--- src/rtl/t05_flv_pkg.sv ---
// t05_flv_pkg: shared constants, FSM states and address helpers for the FLV scheduler
package t05_flv_pkg;
    localparam int HIST_N   = 256;
    localparam int NODE_N   = 128;
    localparam int DW       = 64;
    localparam int AW       = 9;
    localparam int NODE_BIT = 8;
    localparam logic [AW-1:0] NODE_BASE = AW'(1 << NODE_BIT);

    typedef enum logic [3:0] {
        IDLE, CLEAR, RD_REQ, RD_WAIT, SETTLE, WR_NODE, WIPE1, WIPE2, ARB, FINISH
    } state_t;

    function automatic logic [AW-1:0] node_addr(input logic [7:0] cnt);
        return NODE_BASE + AW'(cnt);
    endfunction
endpackage

--- src/rtl/t05_flv_port_mux.sv ---
// t05_flv_port_mux: selects the SRAM request fields from the scan engine or the HTREE requester
module t05_flv_port_mux
    import t05_flv_pkg::*;
(
    input  logic          sel,
    input  logic          eng_req,
    input  logic          eng_wr,
    input  logic [AW-1:0] eng_addr,
    input  logic [DW-1:0] eng_wdata,
    input  logic          ht_req,
    input  logic          ht_wr,
    input  logic [AW-1:0] ht_addr,
    input  logic [DW-1:0] ht_wdata,
    output logic          mem_req,
    output logic          mem_wr,
    output logic [AW-1:0] mem_addr,
    output logic [DW-1:0] mem_wdata
);
    assign mem_req   = sel ? ht_req   : eng_req;
    assign mem_wr    = sel ? ht_wr    : eng_wr;
    assign mem_addr  = sel ? ht_addr  : eng_addr;
    assign mem_wdata = sel ? ht_wdata : eng_wdata;
endmodule

--- src/rtl/t05_flv_scheduler.sv ---
// t05_flv_scheduler: sequences find-least-value passes for the Huffman build; optional watchdog under T05_FLV_TIMEOUT_EN
module t05_flv_scheduler
    import t05_flv_pkg::*;
(
    input  logic          clk,
    input  logic          rst,
    input  logic          start,
    output logic          mem_req,
    output logic          mem_wr,
    output logic [AW-1:0] mem_addr,
    output logic [DW-1:0] mem_wdata,
    input  logic          mem_gnt,
    input  logic          mem_rvalid,
    input  logic [DW-1:0] mem_rdata,
    output logic          cmp_clear,
    output logic          cmp_valid,
    output logic [DW-1:0] cmp_val,
    output logic [AW-1:0] cmp_idx,
    input  logic [AW-1:0] cmp_least1,
    input  logic [AW-1:0] cmp_least2,
    input  logic [DW-1:0] cmp_sum,
    input  logic          cmp_have2,
    input  logic          ht_req,
    input  logic          ht_wr,
    input  logic [AW-1:0] ht_addr,
    input  logic [DW-1:0] ht_wdata,
    output logic          ht_gnt,
    output logic [7:0]    node_cnt,
    output logic          busy,
    output logic          htree_complete,
    output logic          err
);
    state_t        state, state_nx;
    logic [AW-1:0] idx, l1, l2, eng_addr;
    logic [DW-1:0] sum_q, eng_wdata;
    logic          eng_act, eng_req, eng_wr, sel, timeout, last, node_full, start_ok;

    assign last      = idx == AW'(HIST_N) + AW'(node_cnt) - 1'b1;
    assign node_full = node_cnt == 8'(NODE_N);
    assign start_ok  = state == IDLE && state_nx == CLEAR;

`ifdef T05_FLV_TIMEOUT_EN
    logic [7:0] wd;
    assign timeout = wd == 8'hFF;
    // watchdog counts stalled requests and read waits, clearing whenever the engine makes progress
    always_ff @(posedge clk or negedge rst) begin
        if (!rst) wd <= '0;
        else      wd <= ((eng_act && !mem_gnt) || (state == RD_WAIT && !mem_rvalid)) ? wd + 1'b1 : '0;
    end
`else
    assign timeout = 1'b0;
`endif

    // state register
    always_ff @(posedge clk or negedge rst) begin
        if (!rst) state <= IDLE;
        else      state <= state_nx;
    end

    // next-state logic; a pending HTREE request in IDLE must be granted before a build may start
    always_comb begin
        state_nx = state;
        case (state)
            IDLE:    state_nx = (start && (!ht_req || mem_gnt)) ? CLEAR : IDLE;
            CLEAR:   state_nx = RD_REQ;
            RD_REQ:  state_nx = mem_gnt ? RD_WAIT : RD_REQ;
            RD_WAIT: state_nx = !mem_rvalid ? RD_WAIT : last ? SETTLE : RD_REQ;
            SETTLE:  state_nx = (!cmp_have2 || node_full) ? FINISH : WR_NODE;
            WR_NODE: state_nx = mem_gnt ? WIPE1 : WR_NODE;
            WIPE1:   state_nx = mem_gnt ? WIPE2 : WIPE1;
            WIPE2:   state_nx = mem_gnt ? ARB : WIPE2;
            ARB:     state_nx = ht_req ? ARB : CLEAR;
            FINISH:  state_nx = IDLE;
            default: state_nx = IDLE;
        endcase
        if (timeout) state_nx = FINISH;
    end

    // outputs decoded from state; the engine request is dropped the moment the watchdog fires
    always_comb begin
        eng_act   = state inside {RD_REQ, WR_NODE, WIPE1, WIPE2};
        eng_req   = eng_act && !timeout;
        eng_wr    = state inside {WR_NODE, WIPE1, WIPE2};
        eng_addr  = state == RD_REQ  ? idx :
                    state == WR_NODE ? node_addr(node_cnt) :
                    state == WIPE1   ? l1 :
                    state == WIPE2   ? l2 : '0;
        eng_wdata = state == WR_NODE ? sum_q : '0;
        cmp_clear = state == CLEAR;
        cmp_valid = state == RD_WAIT && mem_rvalid && |mem_rdata;
        cmp_val   = cmp_valid ? mem_rdata : '0;
        cmp_idx   = cmp_valid ? idx : '0;
        busy      = state != IDLE && state != FINISH;
        sel       = ht_req && (state == IDLE || state == ARB);
        ht_gnt    = sel && mem_gnt;
    end

    // scan index, latched comparator result, node count and status flags
    always_ff @(posedge clk or negedge rst) begin
        if (!rst) begin
            idx            <= '0;
            l1             <= '0;
            l2             <= '0;
            sum_q          <= '0;
            node_cnt       <= '0;
            err            <= 1'b0;
            htree_complete <= 1'b0;
        end else begin
            if (state == CLEAR) idx <= '0;
            else if (state == RD_WAIT && mem_rvalid) idx <= idx + 1'b1;
            if (state == SETTLE) begin
                l1    <= cmp_least1;
                l2    <= cmp_least2;
                sum_q <= cmp_sum;
            end
            if (start_ok) node_cnt <= '0;
            else if (state == WIPE2 && mem_gnt) node_cnt <= node_cnt + 1'b1;
            if (start_ok) err <= 1'b0;
            else if ((state == SETTLE && cmp_have2 && node_full) || timeout) err <= 1'b1;
            if (start_ok) htree_complete <= 1'b0;
            else if (state_nx == FINISH) htree_complete <= 1'b1;
        end
    end

    t05_flv_port_mux u_mux (
        .sel       (sel),
        .eng_req   (eng_req),
        .eng_wr    (eng_wr),
        .eng_addr  (eng_addr),
        .eng_wdata (eng_wdata),
        .ht_req    (ht_req),
        .ht_wr     (ht_wr),
        .ht_addr   (ht_addr),
        .ht_wdata  (ht_wdata),
        .mem_req   (mem_req),
        .mem_wr    (mem_wr),
        .mem_addr  (mem_addr),
        .mem_wdata (mem_wdata)
    );
endmodule
--- config.mk ---
export PLATFORM = asap7
export DESIGN_NAME = t05_flv_scheduler
export DESIGN_NICKNAME = d
export VERILOG_FILES = /design/src/rtl/t05_flv_pkg.sv /design/src/rtl/t05_flv_port_mux.sv /design/src/rtl/t05_flv_scheduler.sv
export SDC_FILE = /design/constraint.sdc
export NUM_CORES = 1
export LEC_CHECK = 0
export ABC_AREA = 1
export BUFFER_PORTS_ARGS = -buffer_cell BUFx2_ASAP7_75t_R
export CAP_MARGIN = 20
export CORE_MARGIN = 1.5
export CORE_UTILIZATION = 47
export CORNER = WC
export CTS_CLUSTER_SIZE = 12
export DETAILED_ROUTE_END_ITERATION = 8
export GPL_TIMING_DRIVEN = 0
export PLACE_DENSITY = 0.84
export SYNTH_ARGS = -nofsm -noshare
export SYNTH_HDL_FRONTEND = slang
export SYNTH_HIERARCHICAL = 1
export SYNTH_MINIMUM_KEEP_SIZE = 0
export SYNTH_SLANG_ARGS = --single-unit
--- constraint.sdc ---
# times in ps, capacitances in fF
create_clock -name clk -period 496 [get_ports clk]
set_input_delay 99.2 -clock clk [delete_from_list [all_inputs] [get_ports clk]]
set_output_delay 99.2 -clock clk [all_outputs]
set_load 1 [all_outputs]
# Word level (Yosys, flattened, before mapping)
# Cells that the tools add are included.
[totals] reg_bits=105 in_bits=227 out_inout_bits=162 word_cells=78
[op_classes] n_addsub=4 n_eq_ne=13 muxes=29 reduce_logical=24
[op_table] cell="64-bit two-way mux" n=3
[op_table] cell="9-bit two-way mux" n=8
[op_table] cell="64-bit OR reduction" n=1
[op_table] cell="4-bit one-hot mux with 9 select lines" n=1
[op_table] cell="4-bit by 3-bit equality test with 1-bit output, second input constant" n=4
[op_table] cell="8-bit two-way mux" n=2
[op_table] cell="4-bit two-way mux" n=3
[op_table] cell="1-bit logical AND" n=10
[op_table] cell="9-bit by 1-bit adder with 9-bit output, second input constant" n=1
[op_table] cell="9-bit by 8-bit adder with 9-bit output, first input constant" n=1
[op_table] cell="9-bit equality test" n=1
[op_table] cell="1-bit two-way mux" n=9
[op_table] cell="9-bit by 1-bit subtractor with 9-bit output, second input constant" n=1
[op_table] cell="8-bit by 1-bit adder with 8-bit output, second input constant" n=1
[op_table] cell="4-bit by 1-bit equality test with 1-bit output, second input constant" n=2
[op_table] cell="4-bit by 2-bit equality test with 1-bit output, second input constant" n=2
[op_table] cell="4-bit equality test, second input constant" n=2
[op_table] cell="8-bit equality test, second input constant" n=1
[op_table] cell="2-bit nonzero test" n=4
[op_table] cell="4-bit nonzero test" n=2
[op_table] cell="3-bit two-way mux" n=2
[op_table] cell="4-bit logical NOT" n=1
[op_table] cell="4-bit inequality test, second input constant" n=1
[op_table] cell="1-bit logical OR" n=3
[op_table] cell="other kinds (3)" n=4

# Logic depth before layout (Yosys ltp)
[depth] ltp_word=9 depth_mapped=11 depth_no_buf=10

# Cells and area by module
# Netlist, hierarchy kept.
[modules_own_cells] module="t05_flv_scheduler" instances=1 cells_per_inst=773 area_per_inst_um2=102.235 seq_area_each_um2=39.803
[modules_own_cells] module="t05_flv_port_mux" instances=1 cells_per_inst=243 area_per_inst_um2=28.635 seq_area_each_um2=0.000

# Worst setup path before layout
# OpenSTA, ideal clock, no wires.
[synth_timing] kind="register to output" from="register state[3]" to="output mem_wdata[12]" t_arrival_ps=414.2 required_time_ps=396.8 setup_slack_ps=-17.4 stages_incl_launch_ff=11 path_buffers=3 path_cell_list="DFFASRHQNx1 -> INVx2 -> NOR2x1 -> BUFx3 -> AND3x4 -> INVx3 -> BUFx6f -> BUFx3 -> NOR2x1 -> NAND2x2 -> NAND2x2"
[synth_between] elab_cells_between_ends=7 cone_classes="eq/ne: 2; mux: 2; reduce/logical: 3"
[synth_lines] element="start, declared" line="t05_flv_scheduler.sv:33" rtl="state_t state, state_nx;"
[synth_lines] element="start signal, assigned" line="t05_flv_scheduler.sv:57" rtl="else state <= state_nx;"
[synth_lines] element="4-bit by 3-bit equality test with 1-bit output" line="t05_flv_scheduler.sv:88" rtl="eng_wdata = state == WR_NODE ? sum_q : '0;"
[synth_lines] element="64-bit two-way mux" line="t05_flv_scheduler.sv:88"
[synth_lines] element="net eng_wdata[12]" line="t05_flv_scheduler.sv:35" rtl="logic [DW-1:0] sum_q, eng_wdata;"
[synth_lines] element="64-bit two-way mux" line="t05_flv_port_mux.sv:22" rtl="assign mem_wdata = sel ? ht_wdata : eng_wdata;"
[synth_lines] element="end, declared" line="t05_flv_scheduler.sv:11" rtl="output logic [DW-1:0] mem_wdata,"
# The timed path passes the listed nets, and every way through them passes these cells.

# Worst setup path after layout
[layout_timing] from="register state[3]" to="output mem_addr[3]"
[layout_between] elab_chain_cells=6 elab_cells_between_ends=13 cone_classes="eq/ne: 5; mux: 5; reduce/logical: 3"
[layout_rtl] element="4-bit by 3-bit equality test with 1-bit output" line="t05_flv_scheduler.sv:87" rtl="state == WIPE2 ? l2 : '0;"
[layout_rtl] element="9-bit two-way mux" line="t05_flv_scheduler.sv:87"
[layout_rtl] element="9-bit two-way mux" line="t05_flv_scheduler.sv:86" rtl="state == WIPE1 ? l1 :"
[layout_rtl] element="9-bit two-way mux" line="t05_flv_scheduler.sv:85" rtl="state == WR_NODE ? node_addr(node_cnt) :"
[layout_rtl] element="9-bit two-way mux *" line="t05_flv_scheduler.sv:84" rtl="eng_addr = state == RD_REQ ? idx :"
[layout_rtl] element="net eng_addr[3]" line="t05_flv_scheduler.sv:34" rtl="logic [AW-1:0] idx, l1, l2, eng_addr;"
[layout_rtl] element="9-bit two-way mux *" line="t05_flv_port_mux.sv:21" rtl="assign mem_addr = sel ? ht_addr : eng_addr;"
[layout_rtl] element="end, declared" line="t05_flv_scheduler.sv:10" rtl="output logic [AW-1:0] mem_addr,"
# The timed path passes the listed nets; every way through them passes the cells marked *.

==> flow_summary_export.csv <==
group,metric,value,unit
final_layout,synthToLayoutAreaGrowth,45.0,%
worst_setup_path,start_kind,"register",
route,num_vias,11200,
final_layout,drive_gt1_share,52.1,%
die,start_util,47.8,%
power_and_ir_drop,finalPower,677,uW
power_and_ir_drop,peakVddDrop,1.99,mV
sta,skew,11.9,ps
worst_setup_path,critPathKind,"reg2out",
clock_tree,cts-root-buf,"BUFx4",
clock_tree,cts_sinks,105,
clock_tree,numCtsBuffers,9,
die,ios,389,
route,wirelength,4010,um
status,outcome,"complete, but fails checks",
grt,grt.total_usage,11.4,%
placed_design,place.gp.congestion,0.591,
placed_design,portBuffers,388,
worst_setup_path,max_stage_delay,114,ps
route,vias_per_cell,6.54,
power_and_ir_drop,power.density,3570,nW/um2
run,cap_violations,0,
worst_setup_path,r2r_slack,14,ps
yosys,synth_area_leaders,"DFFASRHQNx1 30%, NAND2x2 12%, NOR2x1 12%",
die,rows,61,
sta,setup_viol,150,
grt,grt_use_m2,24.5,%
final_layout,nets,1812,
route,wl_m2,1260,um
worst_setup_path,crit_end,"mem_addr[3]",
sta,rsz0062_at_grt,"true",
worst_setup_path,timing.rr.start,"state[3]$_DFF_PN0_",
placed_design,dp_hpwl,2990,um
worst_setup_path,endpoint_kind,"primary output",
yosys,netlist_area,131,um2
route,route.detailed.drc,0,
sta,fmax,1570,MHz
clock_tree,clk_latency,103,ps
route,first_iter_violations,236,
yosys,ys_ff_latch,105,
sta,finalCritPeriodShare,128,%
placed_design,place_area,168,um2
route,wl_m4,608,um
worst_setup_path,crit_fanout,6,
die,die_w,19.7,um
grt,globalRoutem3Util,21.9,%
sta,layout_min_cycle_time,637,ps
power_and_ir_drop,leakage,2840,nW
sta,slew_headroom,60.8,%
status,failed_checks,"negative setup slack",
route,drt-pass1-iter-count,4,
grt,grt_use_m4,5.82,%
worst_setup_path,worstSetupStartpoint,"state[3]$_DFF_PN0_",
sta,finalWorstSetupSlack,-141,ps
clock_tree,cts_max_level,3,
worst_setup_path,ff2ff_path_depth,9,
sta,worst_slew_pin_slew,125,ps
die,die_y,19.7,um
die,core_area,274,um2
clock_tree,clockBufferDepth,2,
route,detail-route-antenna-nets,0,
worst_setup_path,arrival,538,ps
yosys,async_flop_share,100,%
grt,grt_pass1_wl,5690,um
worst_setup_path,rr_endpoint,"l1[4]$_DFFE_PN0P_",
final_layout,fin_area,190,um2
yosys,synthCells,1016,
worst_setup_path,cp_slowest_cell,"DFFASRHQNx1",
yosys,synth_flop_cell,"DFFASRHQNx1",
worst_hold_path,holdCritPathClass,"in2async",
final_layout,fin_util,69.3,%
yosys,avgSynthCellArea,0.129,um2
die,dieArea,388,um2
yosys,synth_warnings,33,
grt,grt_pass1_vias,10500,
grt,grt_overflow_total,0,
worst_setup_path,critPathRequiredTime,397,ps
worst_setup_path,crit_chain,"INVx2 -> NOR2x2 -> BUFx6f -> AND3x4 -> BUFx6f -> AO22x2 -> AO221x1 -> NAND2x1 -> NAND2x1 -> BUFx3",
yosys,yosysSeqAreaShare,30.4,%
yosys,synth_top_area_share,30.4,%
route,avgRoutedWirePerCell,2.34,um
clock_tree,cts_tree,"built",
clock_tree,clk_pin_slew,57,ps
sta,finalHoldViolCount,0,
grt,globalRoute.busiestLayer,"M2",
grt,grt_max_degree,48,
yosys,yosys.cell_types.count,41,
yosys,yosys.area.top_type,"DFFASRHQNx1",
sta,maxSlewViolCount,0,
final_layout,antennaDiodeCount,0,
route,m3_length,1890,um
-- routing by layer --
layer	vias to the layer above	share of wire [%]
M1	4160	-
M2	5857	31
M3	983	47
M4	197	15
M5	2	6.2
M6	0	0
M7	-	0
-- kinds of logic (layout without fill, tap and decap cells) --
family	Yosys count	in the layout	share of synthesized area (%)
AO/OA/AOI/OAI	145	145	11.3
XOR/XNOR	5	5	0.613
AND/OR/NAND/NOR	573	573	47.0
other	1	105	0.0334
buffers and inverters	187	657	10.6
flip-flops	105	105	30.4
-- worst min-delay path by stage --
stage | start | to
floorplan | rst | err$_DFFE_PN0P_
global placement | htree_complete$_DFFE_PN0P_ | htree_complete$_DFFE_PN0P_
detailed placement | htree_complete$_DFFE_PN0P_ | htree_complete$_DFFE_PN0P_
CTS | cmp_sum[15] | sum_q[15]$_DFFE_PN0P_
global route | cmp_sum[3] | sum_q[3]$_DFFE_PN0P_
finish | rst | idx[5]$_DFFE_PN0P_
-- power breakdown --
group	internal (mW)	total [mW]	switching [mW]
sequential	0.116	0.125	0.00840
combinational	0.221	0.440	0.217
clock	0.0357	0.113	0.0770
-- flip-flops by register name (all words and copies together), names as in the netlist --
name            flops
sum_q              64
idx                 9
l1                  9
l2                  9
node_cnt            8
state               4
err                 1
htree_complete      1
-- cell usage after synthesis, types with 3 or more instances --
master and n:
OAI21x1 15, NAND2x1 153, NOR3x1 3, AND3x4 3, BUFx6f 9, NOR2x1 174
INVx2 8, DFFASRHQNx1 105, BUFx2 18, INVx1 116, NAND2x2 107, AO221x1 9
AOI21x1 9, XOR2x2 3, AO21x1 89, NOR2x2 60, OR4x1 12, BUFx3 17
OA21x2 7, AND4x1 6, BUFx12f 15, AO22x1 5, OAI22x1 4, OR3x1 5
NAND3x1 4, AND2x2 9, AND3x1 31
-- through the flow --
stage	TNS, ps	hold slack [ps]	std cells	worst slack, ps
CTS	-18185	16.7	1684	-136
finish	-18236	15.8	1712	-141
global placement	-7999	85.6	1630	-73.3
global route	-20570	10.4	1712	-155
detailed placement	-8642	88.7	1632	-77.2
floorplan	-273	71.0	1120	-5.42
-- critical path, delay by kind of cell (launching register included) --
| family | cells | cell delay (ps) |
|---|---|---|
| buffers and inverters | 4 | 122 |
| AND/OR/NAND/NOR | 4 | 105 |
| flip-flops | 1 | 114 |
| AO/OA/AOI/OAI | 2 | 91 |
-- what timing repair did --
action / in CTS / in global routing
pin swaps: 46 / 67
cloned: 13 / 13
setup endpoints to repair: 149 / 152
hold buffers: 1 / 0
resized for setup: 214 / 149
setup buffers: 22 / 17
endpoints found under the hold margin: 27 / 0
-- layout make-up --
class,count,area [um2]
buffer,57,10.0
clock buffer,10,0.991
clock inverter,6,1.33
fill,1200,84.2
inverter,128,6.05
multi-input combinational,723,82.0
sequential,105,39.8
tap,122,3.56
tie,105,4.59
timing repair buffer,456,41.4
-- layout by cell type (no fill, tap or decap), types with 2 or more instances in the layout --
cell	instances
INVx2	7
CKINVDCx6p67	2
OR4x1	12
NOR2x2	129
XNOR2x2	2
NOR2x1	105
AO221x1	9
AOI21x1	9
DFFASRHQNx1	105
AND4x1	6
AOI211x1	2
OR2x2	2
INVx3	5
OAI22x1	4
NAND2x2	120
TIEHIx1	105
AND2x2	8
AND3x1	31
AND3x4	3
BUFx4f	3
NOR3x1	3
INVx1	113
AO21x1	89
BUFx4	10
BUFx3	153
BUFx12f	53
NAND3x1	4
BUFx2	288
OAI21x1	15
INVx6	3
NAND3x2	2
INVx4	3
AO22x2	4
OR3x1	5
OA21x2	7
XOR2x2	3
AND2x4	2
BUFx6f	13
NAND2x1	140
No activity file was read; power rests on OpenSTA's default activity.
